`config.mk`:
```
export PLATFORM = asap7
export DESIGN_NAME = prio_arb_mux_flat
export DESIGN_NICKNAME = d
export VERILOG_FILES = /design/src/rtl/prio_arb_mux_if.sv /design/src/rtl/prio_arb_mux.sv /design/src/flat_wrapper.sv
export SDC_FILE = /design/constraint.sdc
export NUM_CORES = 1
export LEC_CHECK = 0
export BUFFER_PORTS_ARGS = -buffer_cell BUFx2_ASAP7_75t_R
export CAP_MARGIN = 10
export CORE_MARGIN = 0.75
export CORE_UTILIZATION = 33
export CORNER = TC
export DETAILED_ROUTE_END_ITERATION = 7
export MAX_ROUTING_LAYER = M5
export PLACE_DENSITY = 0.63
export SLEW_MARGIN = 20
export SYNTH_ARGS = -nofsm -noshare
export SYNTH_HDL_FRONTEND = slang
export SYNTH_SLANG_ARGS = --single-unit
```
`constraint.sdc`:
```
# times in ps, capacitances in fF
create_clock -name clk -period 1040 [get_ports clk]
set_input_delay 208 -clock clk [delete_from_list [all_inputs] [get_ports clk]]
set_output_delay 208 -clock clk [all_outputs]
set_load 2 [all_outputs]
```
`src/rtl/prio_arb_mux_if.sv`:
```
// Handshake bundle for prio_arb_mux: per-channel request side and single
// registered output side. The arbiter connects through the slave modport.
interface prio_arb_mux_if #(
    parameter int NUM_CH = 4,
    parameter int DATA_W = 8
);
    localparam int IDX_W = (NUM_CH > 1) ? $clog2(NUM_CH) : 1;

    logic [NUM_CH*DATA_W-1:0] in_data;
    logic [NUM_CH-1:0]        in_valid;
    logic [NUM_CH-1:0]        in_ready;
    logic [DATA_W-1:0]        out_data;
    logic [IDX_W-1:0]         out_chan;
    logic                     out_valid;
    logic                     out_ready;

    modport master (
        output in_data, in_valid, out_ready,
        input  in_ready, out_data, out_chan, out_valid
    );

    modport slave (
        input  in_data, in_valid, out_ready,
        output in_ready, out_data, out_chan, out_valid
    );
endinterface

```
`src/rtl/prio_arb_mux.sv`:
```
// N-channel priority / round-robin arbiter with a single registered output
// stage; one beat per cycle, no internal buffering beyond that register.
module prio_arb_mux #(
    parameter int NUM_CH = 4,
    parameter int DATA_W = 8,
    localparam int IDX_W = (NUM_CH > 1) ? $clog2(NUM_CH) : 1
) (
    input logic           clk,
    input logic           rst_n,
    input logic           mode,
    prio_arb_mux_if.slave bus
);
    logic [DATA_W-1:0] ch_data [NUM_CH];
    logic [NUM_CH-1:0] grant;
    logic              gnt_any;
    logic [IDX_W-1:0]  gnt_idx;
    logic [IDX_W-1:0]  rr_ptr;
    logic [IDX_W-1:0]  rr_next;
    logic              load;
    logic              xfer;
    int unsigned       pos;

    logic [DATA_W-1:0] out_data_q;
    logic [IDX_W-1:0]  out_chan_q;
    logic              out_valid_q;

    always_comb begin
        for (int unsigned i = 0; i < unsigned'(NUM_CH); i++) begin
            ch_data[i] = bus.in_data[i*DATA_W +: DATA_W];
        end
    end

    // Search starts at 0 (fixed) or rr_ptr (round-robin), wrapping once.
    always_comb begin
        gnt_any = 1'b0;
        gnt_idx = '0;
        pos     = 0;
        for (int unsigned k = 0; k < unsigned'(NUM_CH); k++) begin
            pos = k;
            if (mode) begin
                pos = k + 32'(rr_ptr);
            end
            if (pos >= unsigned'(NUM_CH)) begin
                pos = pos - unsigned'(NUM_CH);
            end
            if (!gnt_any && bus.in_valid[pos]) begin
                gnt_any = 1'b1;
                gnt_idx = IDX_W'(pos);
            end
        end
    end

    always_comb begin
        grant = '0;
        if (gnt_any) begin
            grant[gnt_idx] = 1'b1;
        end
    end

    always_comb begin
        if (gnt_idx == IDX_W'(NUM_CH - 1)) begin
            rr_next = '0;
        end else begin
            rr_next = gnt_idx + 1'b1;
        end
    end

    assign load = ~out_valid_q | bus.out_ready;
    assign xfer = gnt_any & load & rst_n;

    // in_ready is gated by rst_n so nothing is accepted while reset is held.
    assign bus.in_ready  = (rst_n && load) ? grant : '0;
    assign bus.out_data  = out_data_q;
    assign bus.out_chan  = out_chan_q;
    assign bus.out_valid = out_valid_q;

    always_ff @(posedge clk or negedge rst_n) begin
        if (!rst_n) begin
            out_valid_q <= 1'b0;
            out_data_q  <= '0;
            out_chan_q  <= '0;
            rr_ptr      <= '0;
        end else if (load) begin
            if (xfer) begin
                out_data_q  <= ch_data[gnt_idx];
                out_chan_q  <= gnt_idx;
                out_valid_q <= 1'b1;
                if (mode) begin
                    rr_ptr <= rr_next;
                end
            end else begin
                out_valid_q <= 1'b0;
            end
        end
    end
endmodule

```
`src/flat_wrapper.sv`:
```
// flat-port wrapper written by rule: the top's interface ports become plain ports
module prio_arb_mux_flat 
#(
    parameter int NUM_CH = 4,
    parameter int DATA_W = 8,
    localparam int IDX_W = (NUM_CH > 1) ? $clog2(NUM_CH) : 1
)
  (clk, rst_n, mode, bus_in_data, bus_in_valid, bus_out_ready, bus_in_ready, bus_out_data, bus_out_chan, bus_out_valid);
  prio_arb_mux_if #(.NUM_CH(NUM_CH), .DATA_W(DATA_W)) bus_i ();
  input logic clk;
  input logic rst_n;
  input logic mode;
  input wire logic [$bits(bus_i.in_data)-1:0] bus_in_data;
  input wire logic [$bits(bus_i.in_valid)-1:0] bus_in_valid;
  input wire logic [$bits(bus_i.out_ready)-1:0] bus_out_ready;
  output wire logic [$bits(bus_i.in_ready)-1:0] bus_in_ready;
  output wire logic [$bits(bus_i.out_data)-1:0] bus_out_data;
  output wire logic [$bits(bus_i.out_chan)-1:0] bus_out_chan;
  output wire logic [$bits(bus_i.out_valid)-1:0] bus_out_valid;
  assign bus_i.in_data = bus_in_data;
  assign bus_i.in_valid = bus_in_valid;
  assign bus_i.out_ready = bus_out_ready;
  assign bus_in_ready = bus_i.in_ready;
  assign bus_out_data = bus_i.out_data;
  assign bus_out_chan = bus_i.out_chan;
  assign bus_out_valid = bus_i.out_valid;
  prio_arb_mux #(.NUM_CH(NUM_CH), .DATA_W(DATA_W)) u_core (.clk(clk), .rst_n(rst_n), .mode(mode), .bus(bus_i));
endmodule
```
==> qor.csv, run 1 <==
stage,metric,value,unit
min_path,hold_class,reg2reg,
timing,timing.setup.tns,0,ps
routing,antenna_left,0,
setup_path,crit_path_frequent_cell,BUFx2_ASAP7_75t_R,
setup_path,critical_path_fanout_max,17,
clocking,worst_setup_hold_path_clk_slew,23,ps
job,drv_cap,0,
power,total_power,0.1116,mW
placed_design,numPortBuffers,54,
timing,setup-violations-final,0,
global_route,first_global_vias,1682,
routing,post_drt_via_cell_ratio,6.036,
setup_path,end_kind,output port,
yosys,synthesis.area,20.16,um^2
cells_and_area,antenna_cells_inserted,0,
cells_and_area,final_nets,264,
floorplanning,rows,28,
routing,vias,1684,
setup_path,path_cells,BUFx2 > INVx1 > OA211x2 > OAI21x1 > AND4x1 > AOI22x1 > AND2x2 > BUFx2,
cells_and_area,area_added_between_synthesis_and_finish,25.96,%
timing,finalMaxSlewViolations,0,
routing,firstDrtPassIters,3,
setup_path,data_required_time_at_the_worst_endpoint,832,ps
timing,fin_worst_hold_slack,58.70,ps
global_route,grt_start_max_net_pins,18,
routing,drt-wirelength-per-cell,1.523,um
clocking,cts_buffers,3,
cells_and_area,multi_input_comb_area,12.36,um^2
floorplanning,die-area,86.79,um^2
yosys,yosys.cell_types.count,33,
setup_path,maximum_single_stage_delay_on_the_critical_path,84,ps
clocking,ctsResizeCount,0,
timing,grt_setup_unrepaired,false,
placed_design,post-dp-hpwl,364.6,um
setup_path,startpoint_type,primary input,
yosys,yosysWarningCount,1,
global_route,grt.overflow.total,0,
power,power.density,4392,nW/um^2
yosys,synthArstFlopShare,100.0,%
yosys,synthCells,165,
timing,worst_slew_margin_rel,57.71,%
routing,drc_errors,0,
cells_and_area,layout.filler_cells,331,
global_route,grtUsageTotal,8.184,%
setup_path,critical-path-slowest-cell,AND4x1_ASAP7_75t_R,
timing,worst_slew_pin_tran,135.3,ps
floorplanning,die_w,9.316,um
floorplanning,dieHeight,9.316,um
power,p_leak,15.91,nW
timing,clock-skew-final,3.931,ps
routing,drt_first_iter_violations,26,
timing,shortest_clock_period_the_worst_path_allows_after_layout,749.2,ps
clocking,cts.sinks,13,
yosys,synth_top_flop_cell,DFFASRHQNx1_ASAP7_75t_R,
run_status,status,finished clean,
clocking,clock_tree_from_tritoncts,built,
timing,timing.final.crit_share,72.04,%
clocking,cts_hold_repair.buffers,0,
timing,maxClockFrequency,1.335,GHz
yosys,ys_ff_latch,13,
floorplanning,start_util,34.30,%
placed_design,final_gp_congestion,0.5882,
routing,routed_wirelength,425,um
clocking,cts_htree_levels,1,
clocking,clockBufferDepth,2,
setup_path,timing.setup.critical_path_class,in2out,
yosys,avgSynthCellArea,0.1222,um^2
power,irDropWorstVdd,1.066,mV
clocking,clk_latency,42,ps
yosys,ys_seq_area_share,24.44,%
cells_and_area,layout-drive-gt1-share,40.36,%
floorplanning,io-pin-count,55,
clocking,cts_root_buf,BUFx2_ASAP7_75t_R,
global_route,grt_pass1_wl,716,um
cells_and_area,layout.cells.non_filler,279,
placed_design,cell_count_after_placement,275,
setup_path,worst_path_dominant_cell_family,simple AND/OR/NAND/NOR gates,
setup_path,cp.buffers_inverters,3,
floorplanning,core_region_area,58.79,um^2
setup_path,data_arrival_critical_path,541,ps
clocking,cts_setup_buffers,0,
timing,final_hold_violating_endpoints,0,
cells_and_area,sequential_cell_area_in_the_final_layout,4.928,um^2
Yosys cell counts, types with 2 or more instances:
library cell             instances  area [um^2]
OR2x2_ASAP7_75t_R                3       0.2624
DFFASRHQNx1_ASAP7_75t_R         13        4.928
OA211x2_ASAP7_75t_R              3       0.3499
OA21x2_ASAP7_75t_R               8       0.8165
BUFx6f_ASAP7_75t_R               3       0.4374
OAI21x1_ASAP7_75t_R              2       0.2333
AO221x1_ASAP7_75t_R              2       0.2916
AO222x2_ASAP7_75t_R              6        1.050
NAND2x1_ASAP7_75t_R              8       0.6998
AND3x1_ASAP7_75t_R               4       0.3499
INVx1_ASAP7_75t_R               37        1.618
AOI211x1_ASAP7_75t_R             2       0.3499
NOR3x1_ASAP7_75t_R               2       0.3208
AO21x1_ASAP7_75t_R              21        1.837
BUFx3_ASAP7_75t_R                4       0.3499
AND4x1_ASAP7_75t_R               5       0.5103
OR4x1_ASAP7_75t_R                2       0.2041
AND2x2_ASAP7_75t_R               7       0.6124
BUFx2_ASAP7_75t_R                5       0.3645
NOR2x1_ASAP7_75t_R               2       0.1750
AOI221x1_ASAP7_75t_R            14        2.858
worst register-to-register path: cells and delay by family (launching register included):
kind | cells | stage delay [ps]
and+or+nand+nor | 3 | 134
xor gates and xnor gates | 1 | 56
DFF | 1 | 96
AOI/OAI and AO/OA | 3 | 132
worst paths after layout:
path                                   startpoint                endpoint  slack (ps)  cells after the start
max                                          mode         bus_in_ready[1]         291                      8
min                        u_core.bus.out_chan[1]  u_core.bus.out_chan[1]          59                      1
max reg2reg                      u_core.rr_ptr[0]  u_core.bus.out_data[1]         604                      7
min reg2reg                u_core.bus.out_chan[1]  u_core.bus.out_chan[1]          59                      1
max in group asynchronous                   rst_n  u_core.bus.out_data[3]         854                      1
min in group asynchronous                   rst_n    u_core.bus.out_valid         164                      1
through the flow:
stage	cell area, um^2	worst slack (ps)	util [%]
after detailed placement	25.11	290.7	42.71
after global routing	25.40	270.8	43.20
after global placement	25.11	295.8	42.71
final	25.40	290.8	43.20
after CTS	25.40	290.4	43.20
after floorplan	20.69	385.8	-
placed cells by master, fill, tap and decap left out:
master / n
AND3x1_ASAP7_75t_R: 4
OR5x1_ASAP7_75t_R: 1
BUFx2_ASAP7_75t_R: 58
AO21x1_ASAP7_75t_R: 21
AND4x1_ASAP7_75t_R: 5
NAND3x1_ASAP7_75t_R: 1
XNOR2x2_ASAP7_75t_R: 1
AO222x2_ASAP7_75t_R: 6
OR3x1_ASAP7_75t_R: 1
XOR2x2_ASAP7_75t_R: 1
NOR2x1_ASAP7_75t_R: 2
NOR3x1_ASAP7_75t_R: 2
INVx1_ASAP7_75t_R: 37
OA211x2_ASAP7_75t_R: 3
AO211x2_ASAP7_75t_R: 1
INVx2_ASAP7_75t_R: 1
AOI21x1_ASAP7_75t_R: 1
AND2x2_ASAP7_75t_R: 7
OA21x2_ASAP7_75t_R: 8
AOI211x1_ASAP7_75t_R: 2
AOI22x1_ASAP7_75t_R: 1
DFFASRHQNx1_ASAP7_75t_R: 13
AOI221x1_ASAP7_75t_R: 14
AO32x1_ASAP7_75t_R: 1
OR2x2_ASAP7_75t_R: 3
OR4x1_ASAP7_75t_R: 2
AO221x1_ASAP7_75t_R: 2
NAND2x1_ASAP7_75t_R: 8
AO22x2_ASAP7_75t_R: 1
OAI21x1_ASAP7_75t_R: 2
TIEHIx1_ASAP7_75t_R: 13
state kept, by name, summed over array words and instances (netlist names):
signal and flops:
u_core.bus.out_valid 1, u_core.bus.out_chan 2, u_core.bus.out_data 8, u_core.rr_ptr 2
power breakdown:
part           internal [mW]  switching [mW]  leakage, nW
registers             0.0235         0.00464         2.31
logic                 0.0337          0.0409         13.3
clock network        0.00391         0.00480        0.273
cell families (layout without fill, tap and decap cells):
logic type             count (synthesis)  after routing  share of synthesized area, %
other                                  1             13                        0.2169
XOR/XNOR                               2              2                         1.591
buffers and inverters                 50             96                         14.03
AND/OR/NAND/NOR                       36             36                         17.35
flip-flops                            13             13                         24.44
AO/OA/AOI/OAI                         63             63                         42.37
per-layer routing:
layer	wire (um)	vias to the layer above	global-route usage, %
M1	-	694	-
M2	149	850	13.15
M3	203	98	12.41
M4	31	42	1.314
M5	40	0	3.882
M6	0	0	-
M7	0	-	-
cell type report:
| type | count | share of cell area [%] |
|---|---|---|
| inverters | 38 | 6.602 |
| clock buffers | 4 | 1.148 |
| multi-input cells | 101 | 48.68 |
| tie cells | 13 | 2.239 |
| well taps | 56 | 6.429 |
| flip-flops and latches | 13 | 19.40 |
| repair buffers | 54 | 15.50 |
Note: power is estimated with default switching activity, not from simulation.
==> inputs of run 2 (changes only) <==
Settings changed: ABC_AREA set to 1, PLACE_DENSITY 0.63 to 0.62.
Clock period 1040 ps to 770 ps, I/O delays scaled along.
==> qor.csv, run 2 <==
stage,metric,value,unit,change
floorplanning,dieHeight,10.06,um,+8.0%
floorplanning,rows,31,,+11%
global_route,grt.overflow.total,0,,unchanged
yosys,synth_top_flop_cell,DFFASRHQNx1_ASAP7_75t_R,,
yosys,ys_seq_area_share,20.36,%,-4.1 points
yosys,avgSynthCellArea,0.1216,um^2,-0.48%
placed_design,final_gp_congestion,0.5688,,-3.3%
timing,grt_setup_unrepaired,false,,
clocking,clockBufferDepth,2,,unchanged
setup_path,critical_path_fanout_max,20,,+3
placed_design,post-dp-hpwl,392.5,um,+7.7%
setup_path,end_kind,output port,,
power,p_leak,19.11,nW,+20%
timing,maxClockFrequency,1.490,GHz,
setup_path,cp.buffers_inverters,2,,-1
timing,shortest_clock_period_the_worst_path_allows_after_layout,670.9,ps,
setup_path,data_required_time_at_the_worst_endpoint,616,ps,-216 ps
global_route,first_global_vias,1842,,+9.5%
yosys,synthDominantAreaCellType,DFFASRHQNx1_ASAP7_75t_R,,
setup_path,crit_path_frequent_cell,NAND2x2_ASAP7_75t_R,,
routing,detailroute.wirelength.m4,35,um,+13%
setup_path,regToRegSetupSlack,270,ps,-335 ps
min_path,hold_start,u_core.bus.out_chan[1],,
cells_and_area,final_nets,303,,+15%
clocking,worst_setup_hold_path_clk_slew,26,ps,+3 ps
setup_path,rr_worst_depth,12,,+5
yosys,netlist.area_leader.share,20.36,%,-4.1 points
power,irDropWorstVdd,1.352,mV,+27%
setup_path,maximum_single_stage_delay_on_the_critical_path,117,ps,+33 ps
yosys,synthArstFlopShare,100.0,%,unchanged
timing,setup-violations-final,0,,unchanged
clocking,cts.sinks,13,,unchanged
clocking,cts_buffers,3,,unchanged
clocking,cts_htree_levels,1,,unchanged
routing,drc_errors,0,,unchanged
setup_path,path_cells,INVx2 > NAND2x2 > AOI21x1 > NAND2x1 > NAND2x2 > AOI21x1 > NAND2x2 > NAND2x1 > NOR2x1 > AND2x2 > BUFx2,,
timing,clock-skew-final,1.922,ps,-2.009 ps
floorplanning,io-pin-count,55,,unchanged
cells_and_area,largest_register_ffs,8,,unchanged
yosys,synthesis.area,24.20,um^2,+20%
global_route,grt_start_max_net_pins,21,,+3
clocking,cts_root_buf,BUFx2_ASAP7_75t_R,,
cells_and_area,layout-drive-gt1-share,33.59,%,-6.8 points
yosys,yosys.cell_types.count,22,,-33%
routing,vias,1817,,+7.9%
yosys,netlist_top_cells_count,"26 x INVx1_ASAP7_75t_R, 25 x NAND2x1_ASAP7_75t_R, 24 x AOI21x1_ASAP7_75t_R",,
routing,firstDrtPassIters,3,,unchanged
power,power.density,7037,nW/um^2,+60%
routing,wirelength_m2,187,um,+26%
min_path,timing.hold.worst_path_depth,2,,+1
cells_and_area,antenna_cells_inserted,0,,unchanged
global_route,grtUsageTotal,7.756,%,-0.43 points
clocking,cts_hold_repair.buffers,0,,unchanged
setup_path,critical-path-slowest-cell,DFFASRHQNx1_ASAP7_75t_R,,
global_route,grt_pass1_wl,776,um,+8.4%
cells_and_area,final_cell_mix,"58 x BUFx2_ASAP7_75t_R, 26 x INVx1_ASAP7_75t_R, 25 x NAND2x1_ASAP7_75t_R, 24 x AOI21x1_ASAP7_75t_R",,
floorplanning,start_util,33.89,%,-0.41 points
min_path,hold_class,reg2reg,,
timing,worst_slew_margin_rel,57.28,%,-0.43 points
clocking,clk_latency,42,ps,about the same
job,drv_cap,0,,unchanged
yosys,ys_ff_latch,13,,unchanged
placed_design,cell_count_after_placement,320,,+16%
cells_and_area,mostFrequentLayoutCell,BUFx2_ASAP7_75t_R,,
setup_path,timing.setup.critical_path_class,reg2out,,
run_status,status,finished clean,,
yosys,yosysMostFrequentCell,INVx1_ASAP7_75t_R,,
setup_path,data_arrival_critical_path,517,ps,-24 ps
floorplanning,core_region_area,71.41,um^2,+21%
placed_design,numPortBuffers,54,,unchanged
routing,drt_first_iter_violations,16,,-38%
routing,antenna_left,0,,unchanged
yosys,synthCells,199,,+21%
min_path,worst_hold_path.endpoint,u_core.bus.out_chan[1],,
timing,worst_slew_pin_tran,136.7,ps,+1.383 ps
routing,post_drt_via_cell_ratio,5.608,,-7.1%
clocking,cts_setup_buffers,0,,unchanged
setup_path,critical_path.reg2reg.endpoint,u_core.bus.out_data[7],,
timing,timing.setup.tns,0,ps,unchanged
routing,routed_wirelength,467,um,+9.9%
setup_path,worst_path_dominant_cell_family,simple AND/OR/NAND/NOR gates,,
cells_and_area,area_added_between_synthesis_and_finish,21.20,%,
clocking,ctsResizeCount,0,,unchanged
clocking,clock_tree_from_tritoncts,built,,
setup_path,startpoint_type,register,,
routing,drt-wirelength-per-cell,1.441,um,-5.4%
floorplanning,die_w,10.06,um,+8.0%
timing,finalMaxSlewViolations,0,,unchanged
setup_path,critical_path.reg2reg.startpoint,u_core.rr_ptr[0],,
yosys,post_synth_main_area_contributors,"DFFASRHQNx1_ASAP7_75t_R 20%, AOI21x1_ASAP7_75t_R 12%, NAND3x1_ASAP7_75t_R 11%",,
routing,m3_wirelength,218,um,+7.4%
timing,timing.final.crit_share,87.14,%,
floorplanning,die-area,101.3,um^2,+17%
timing,final_hold_violating_endpoints,0,,unchanged
yosys,yosysWarningCount,1,,unchanged
cells_and_area,layout.cells.non_filler,324,,+16%
[run 2: cell count changes after synthesis, sizes merged, moves of 4 or more]
cell    change
INV         -7
NAND3      +16
BUF         -4
AND4        -5
OA21        -8
NAND2      +27
AO222       -6
OR2         +4
AOI21      +23
AO21       -12
OAI21      +19
AOI221     -14
NOR2       +20
[run 2: power by group]
group	switching [mW]	leakage, nW	internal [mW]
Clock	0.00709	0.273	0.00529
Sequential	0.00948	2.26	0.0334
Combinational	0.0951	16.6	0.0561
[run 2: layout make-up]
type,instances,area (um^2)
fillers,408,42.08
well taps,62,1.808
tie cells,13,0.5686
multi-input cells,146,16.15
inverters,31,1.560
clock buffers,4,0.2916
flip-flops and latches,13,4.928
repair buffers,55,4.024
[run 2: worst max-delay path by stage]
stage | from | to | slack [ps] | cells past startpoint
floorplan | mode | bus_in_ready[2] | 233 | 10
global route | u_core.rr_ptr[0] | bus_in_ready[3] | 71 | 11
detailed placement | mode | bus_in_ready[3] | 97 | 12
CTS | u_core.rr_ptr[0] | bus_in_ready[3] | 94 | 11
finish | u_core.rr_ptr[0] | bus_in_ready[3] | 99 | 11
global placement | mode | bus_in_ready[3] | 106 | 12
[run 2: tightest hold or removal path, stage by stage, from the launching register on]
cell and delay [ps]:
DFFASRHQNx1_ASAP7_75t_R 55, INVx1_ASAP7_75t_R 11, AO21x1_ASAP7_75t_R 21
[run 2: cell families (layout without fill, tap and decap cells)]
family | count (synthesis) | after routing | share of synthesized area (%)
DFF | 13 | 13 | 20.36
and+or+nand+nor | 91 | 91 | 41.14
AOI/OAI and AO/OA | 54 | 54 | 24.94
xor gates and xnor gates | 1 | 1 | 0.6627
buffers and inverters | 39 | 90 | 12.71
other | 1 | 13 | 0.1807
[run 2: routing by layer]
metal	vias to the layer above	share of wire [%]	global-route usage [%]
M7	-	0	-
M6	0	0	-
M1	746	-	-
M4	31	7.5	1.218
M3	83	47	11.77
M2	957	40	13.47
M5	0	5.6	2.625
[run 2: stage by stage]
stage	worst slack [ps]	hold slack (ps)	power, mW	cell area [um^2]	utilization, %
5_1_grt	70.66	72.28	0.2169	29.34	41.08
3_5_place_dp	96.67	70.27	0.1961	29.04	40.67
6_report	99.06	69.20	0.2064	29.34	41.08
2_1_floorplan	233.2	73.15	0.1876	24.73	-
4_1_cts	94.26	69.56	0.2081	29.34	41.08
3_3_place_gp	105.8	70.29	0.1952	29.04	40.67
==> inputs of run 3 (changes only) <==
Settings changed: CELL_PAD_IN_SITES_DETAIL_PLACEMENT set to 1, CELL_PAD_IN_SITES_GLOBAL_PLACEMENT set to 1, PLACE_DENSITY 0.62 to 0.75.
==> qor.csv, run 3 (synthesized netlist as in run 2, its figures left out) <==
stage,metric,value,unit,change
run_status,status,finished clean,,
clocking,worst_setup_hold_path_clk_slew,25,ps,about the same
clocking,clock_tree_from_tritoncts,built,,
timing,setup-violations-final,0,,unchanged
setup_path,critical_path_fanout_max,20,,unchanged
cells_and_area,multi_input_comb_area,16.15,um^2,unchanged
timing,finalMaxSlewViolations,0,,unchanged
clocking,ctsResizeCount,0,,unchanged
timing,shortest_clock_period_the_worst_path_allows_after_layout,675.8,ps,+4.901 ps
setup_path,data_required_time_at_the_worst_endpoint,616,ps,about the same
timing,maxClockFrequency,1.480,GHz,-0.73%
global_route,grt_start_max_net_pins,21,,unchanged
timing,worst_slew_margin_rel,56.44,%,-0.83 points
global_route,grt_pass1_wl,848,um,+9.3%
routing,vias,1777,,-2.2%
routing,antenna_left,0,,unchanged
floorplanning,die_w,10.06,um,unchanged
clocking,cts.sinks,13,,unchanged
clocking,cts_buffers,3,,unchanged
min_path,hold_class,reg2reg,,
job,drv_cap,0,,unchanged
timing,worst_slew_pin_tran,139.4,ps,+2.662 ps
cells_and_area,final_nets,303,,unchanged
clocking,cts_htree_levels,1,,unchanged
placed_design,numPortBuffers,54,,unchanged
setup_path,startpoint_type,register,,
clocking,cts_hold_repair.buffers,0,,unchanged
power,irDropWorstVdd,1.424,mV,+5.3%
cells_and_area,final_cell_mix,"58 x BUFx2_ASAP7_75t_R, 26 x INVx1_ASAP7_75t_R, 25 x NAND2x1_ASAP7_75t_R, 24 x AOI21x1_ASAP7_75t_R",,
power,power.density,7074,nW/um^2,+0.52%
power,total_power,0.2075,mW,+0.52%
cells_and_area,mostFrequentLayoutCell,BUFx2_ASAP7_75t_R,,
routing,post_drt_via_cell_ratio,5.485,,-2.2%
timing,timing.setup.tns,0,ps,unchanged
routing,drt_first_iter_violations,13,,-3
timing,clock-skew-final,2.331,ps,+0.4093 ps
global_route,grt.overflow.total,0,,unchanged
cells_and_area,antenna_cells_inserted,0,,unchanged
placed_design,post-dp-hpwl,438.1,um,+12%
routing,drt-wirelength-per-cell,1.614,um,+12%
timing,final_hold_violating_endpoints,0,,unchanged
setup_path,end_kind,output port,,
routing,routed_wirelength,523,um,+12%
timing,grt_setup_unrepaired,false,,
global_route,first_global_vias,1844,,+0.11%
setup_path,data_arrival_critical_path,522,ps,+5 ps
cells_and_area,sequential_cell_area_in_the_final_layout,4.928,um^2,unchanged
cells_and_area,layout-drive-gt1-share,33.59,%,unchanged
floorplanning,start_util,33.89,%,unchanged
clocking,clk_latency,42,ps,about the same
routing,drc_errors,0,,unchanged
cells_and_area,largest_register_ffs,8,,unchanged
cells_and_area,layout.filler_cells,515,,+26%
placed_design,final_gp_congestion,0.6032,,+6.0%
global_route,grtUsageTotal,8.584,%,+0.83 points
floorplanning,dieHeight,10.06,um,unchanged
clocking,clockBufferDepth,2,,unchanged
power,p_leak,19.11,nW,unchanged
floorplanning,die-area,101.3,um^2,unchanged
floorplanning,rows,31,,unchanged
floorplanning,core_region_area,71.41,um^2,unchanged
routing,firstDrtPassIters,2,,-1
clocking,cts_root_buf,BUFx2_ASAP7_75t_R,,
setup_path,timing.setup.critical_path_class,reg2out,,
floorplanning,io-pin-count,55,,unchanged
timing,timing.final.crit_share,87.77,%,+0.64 points
cells_and_area,area_added_between_synthesis_and_finish,21.20,%,unchanged
setup_path,regToRegSetupSlack,264,ps,-5 ps
clocking,cts_setup_buffers,0,,unchanged
## run 3: where the power goes
group          internal [mW]  leakage, nW  switching [mW]
Sequential            0.0334         2.26         0.00964
Clock                0.00528        0.273         0.00672
Combinational         0.0561         16.6          0.0964
## run 3: critical path: stages, from the launching register on
cell	delay, ps
DFFASRHQNx1_ASAP7_75t_R	118
INVx2_ASAP7_75t_R	48
NAND2x2_ASAP7_75t_R	35
AOI21x1_ASAP7_75t_R	19
NAND2x1_ASAP7_75t_R	33
NAND2x2_ASAP7_75t_R	16
AOI21x1_ASAP7_75t_R	20
NAND2x2_ASAP7_75t_R	41
NAND2x1_ASAP7_75t_R	64
NOR2x1_ASAP7_75t_R	30
AND2x2_ASAP7_75t_R	27
BUFx2_ASAP7_75t_R	21
## run 3: final cells by class
cell class	instances	share of cell area, %
Clock buffer	4	0.9940
Inverter	31	5.318
Multi-Input combinational cell	146	55.07
Sequential cell	13	16.80
Tap cell	62	6.163
Tie cell	13	1.938
Timing Repair Buffer	55	13.72
## run 3: stage by stage
step	instance area (um^2)	setup WS [ps]	util, %	hold slack [ps]	std cells
2_1_floorplan	24.73	233.2	-	73.15	211
3_3_place_gp	29.04	105.7	40.67	70.59	320
3_5_place_dp	29.04	97.44	40.67	70.34	320
4_1_cts	29.34	92.91	41.08	69.63	324
5_1_grt	29.34	69.87	41.08	72.61	324
6_report	29.34	94.16	41.08	68.92	324
## run 3: worst paths after layout
kind / start / endpoint / depth (start not counted)
worst min-delay path: u_core.bus.out_chan[0] / u_core.bus.out_chan[0] / 2
min in group asynchronous: rst_n / u_core.bus.out_data[0] / 1
worst min register to register: u_core.bus.out_chan[0] / u_core.bus.out_chan[0] / 2
max in group asynchronous: rst_n / u_core.bus.out_valid / 1
worst max register to register: u_core.rr_ptr[0] / u_core.bus.out_data[1] / 12
worst max-delay path: u_core.rr_ptr[0] / bus_in_ready[3] / 11
## run 3: layer usage
metal | routed length [um] | vias up | share of wire, % | track usage (%)
M1 | - | 746 | - | -
M2 | 208 | 927 | 40 | 14.27
M3 | 248 | 66 | 47 | 13.31
M4 | 28 | 38 | 5.4 | 1.502
M5 | 37 | 0 | 7.1 | 3.091
M6 | 0 | 0 | 0 | -
M7 | 0 | - | 0 | -
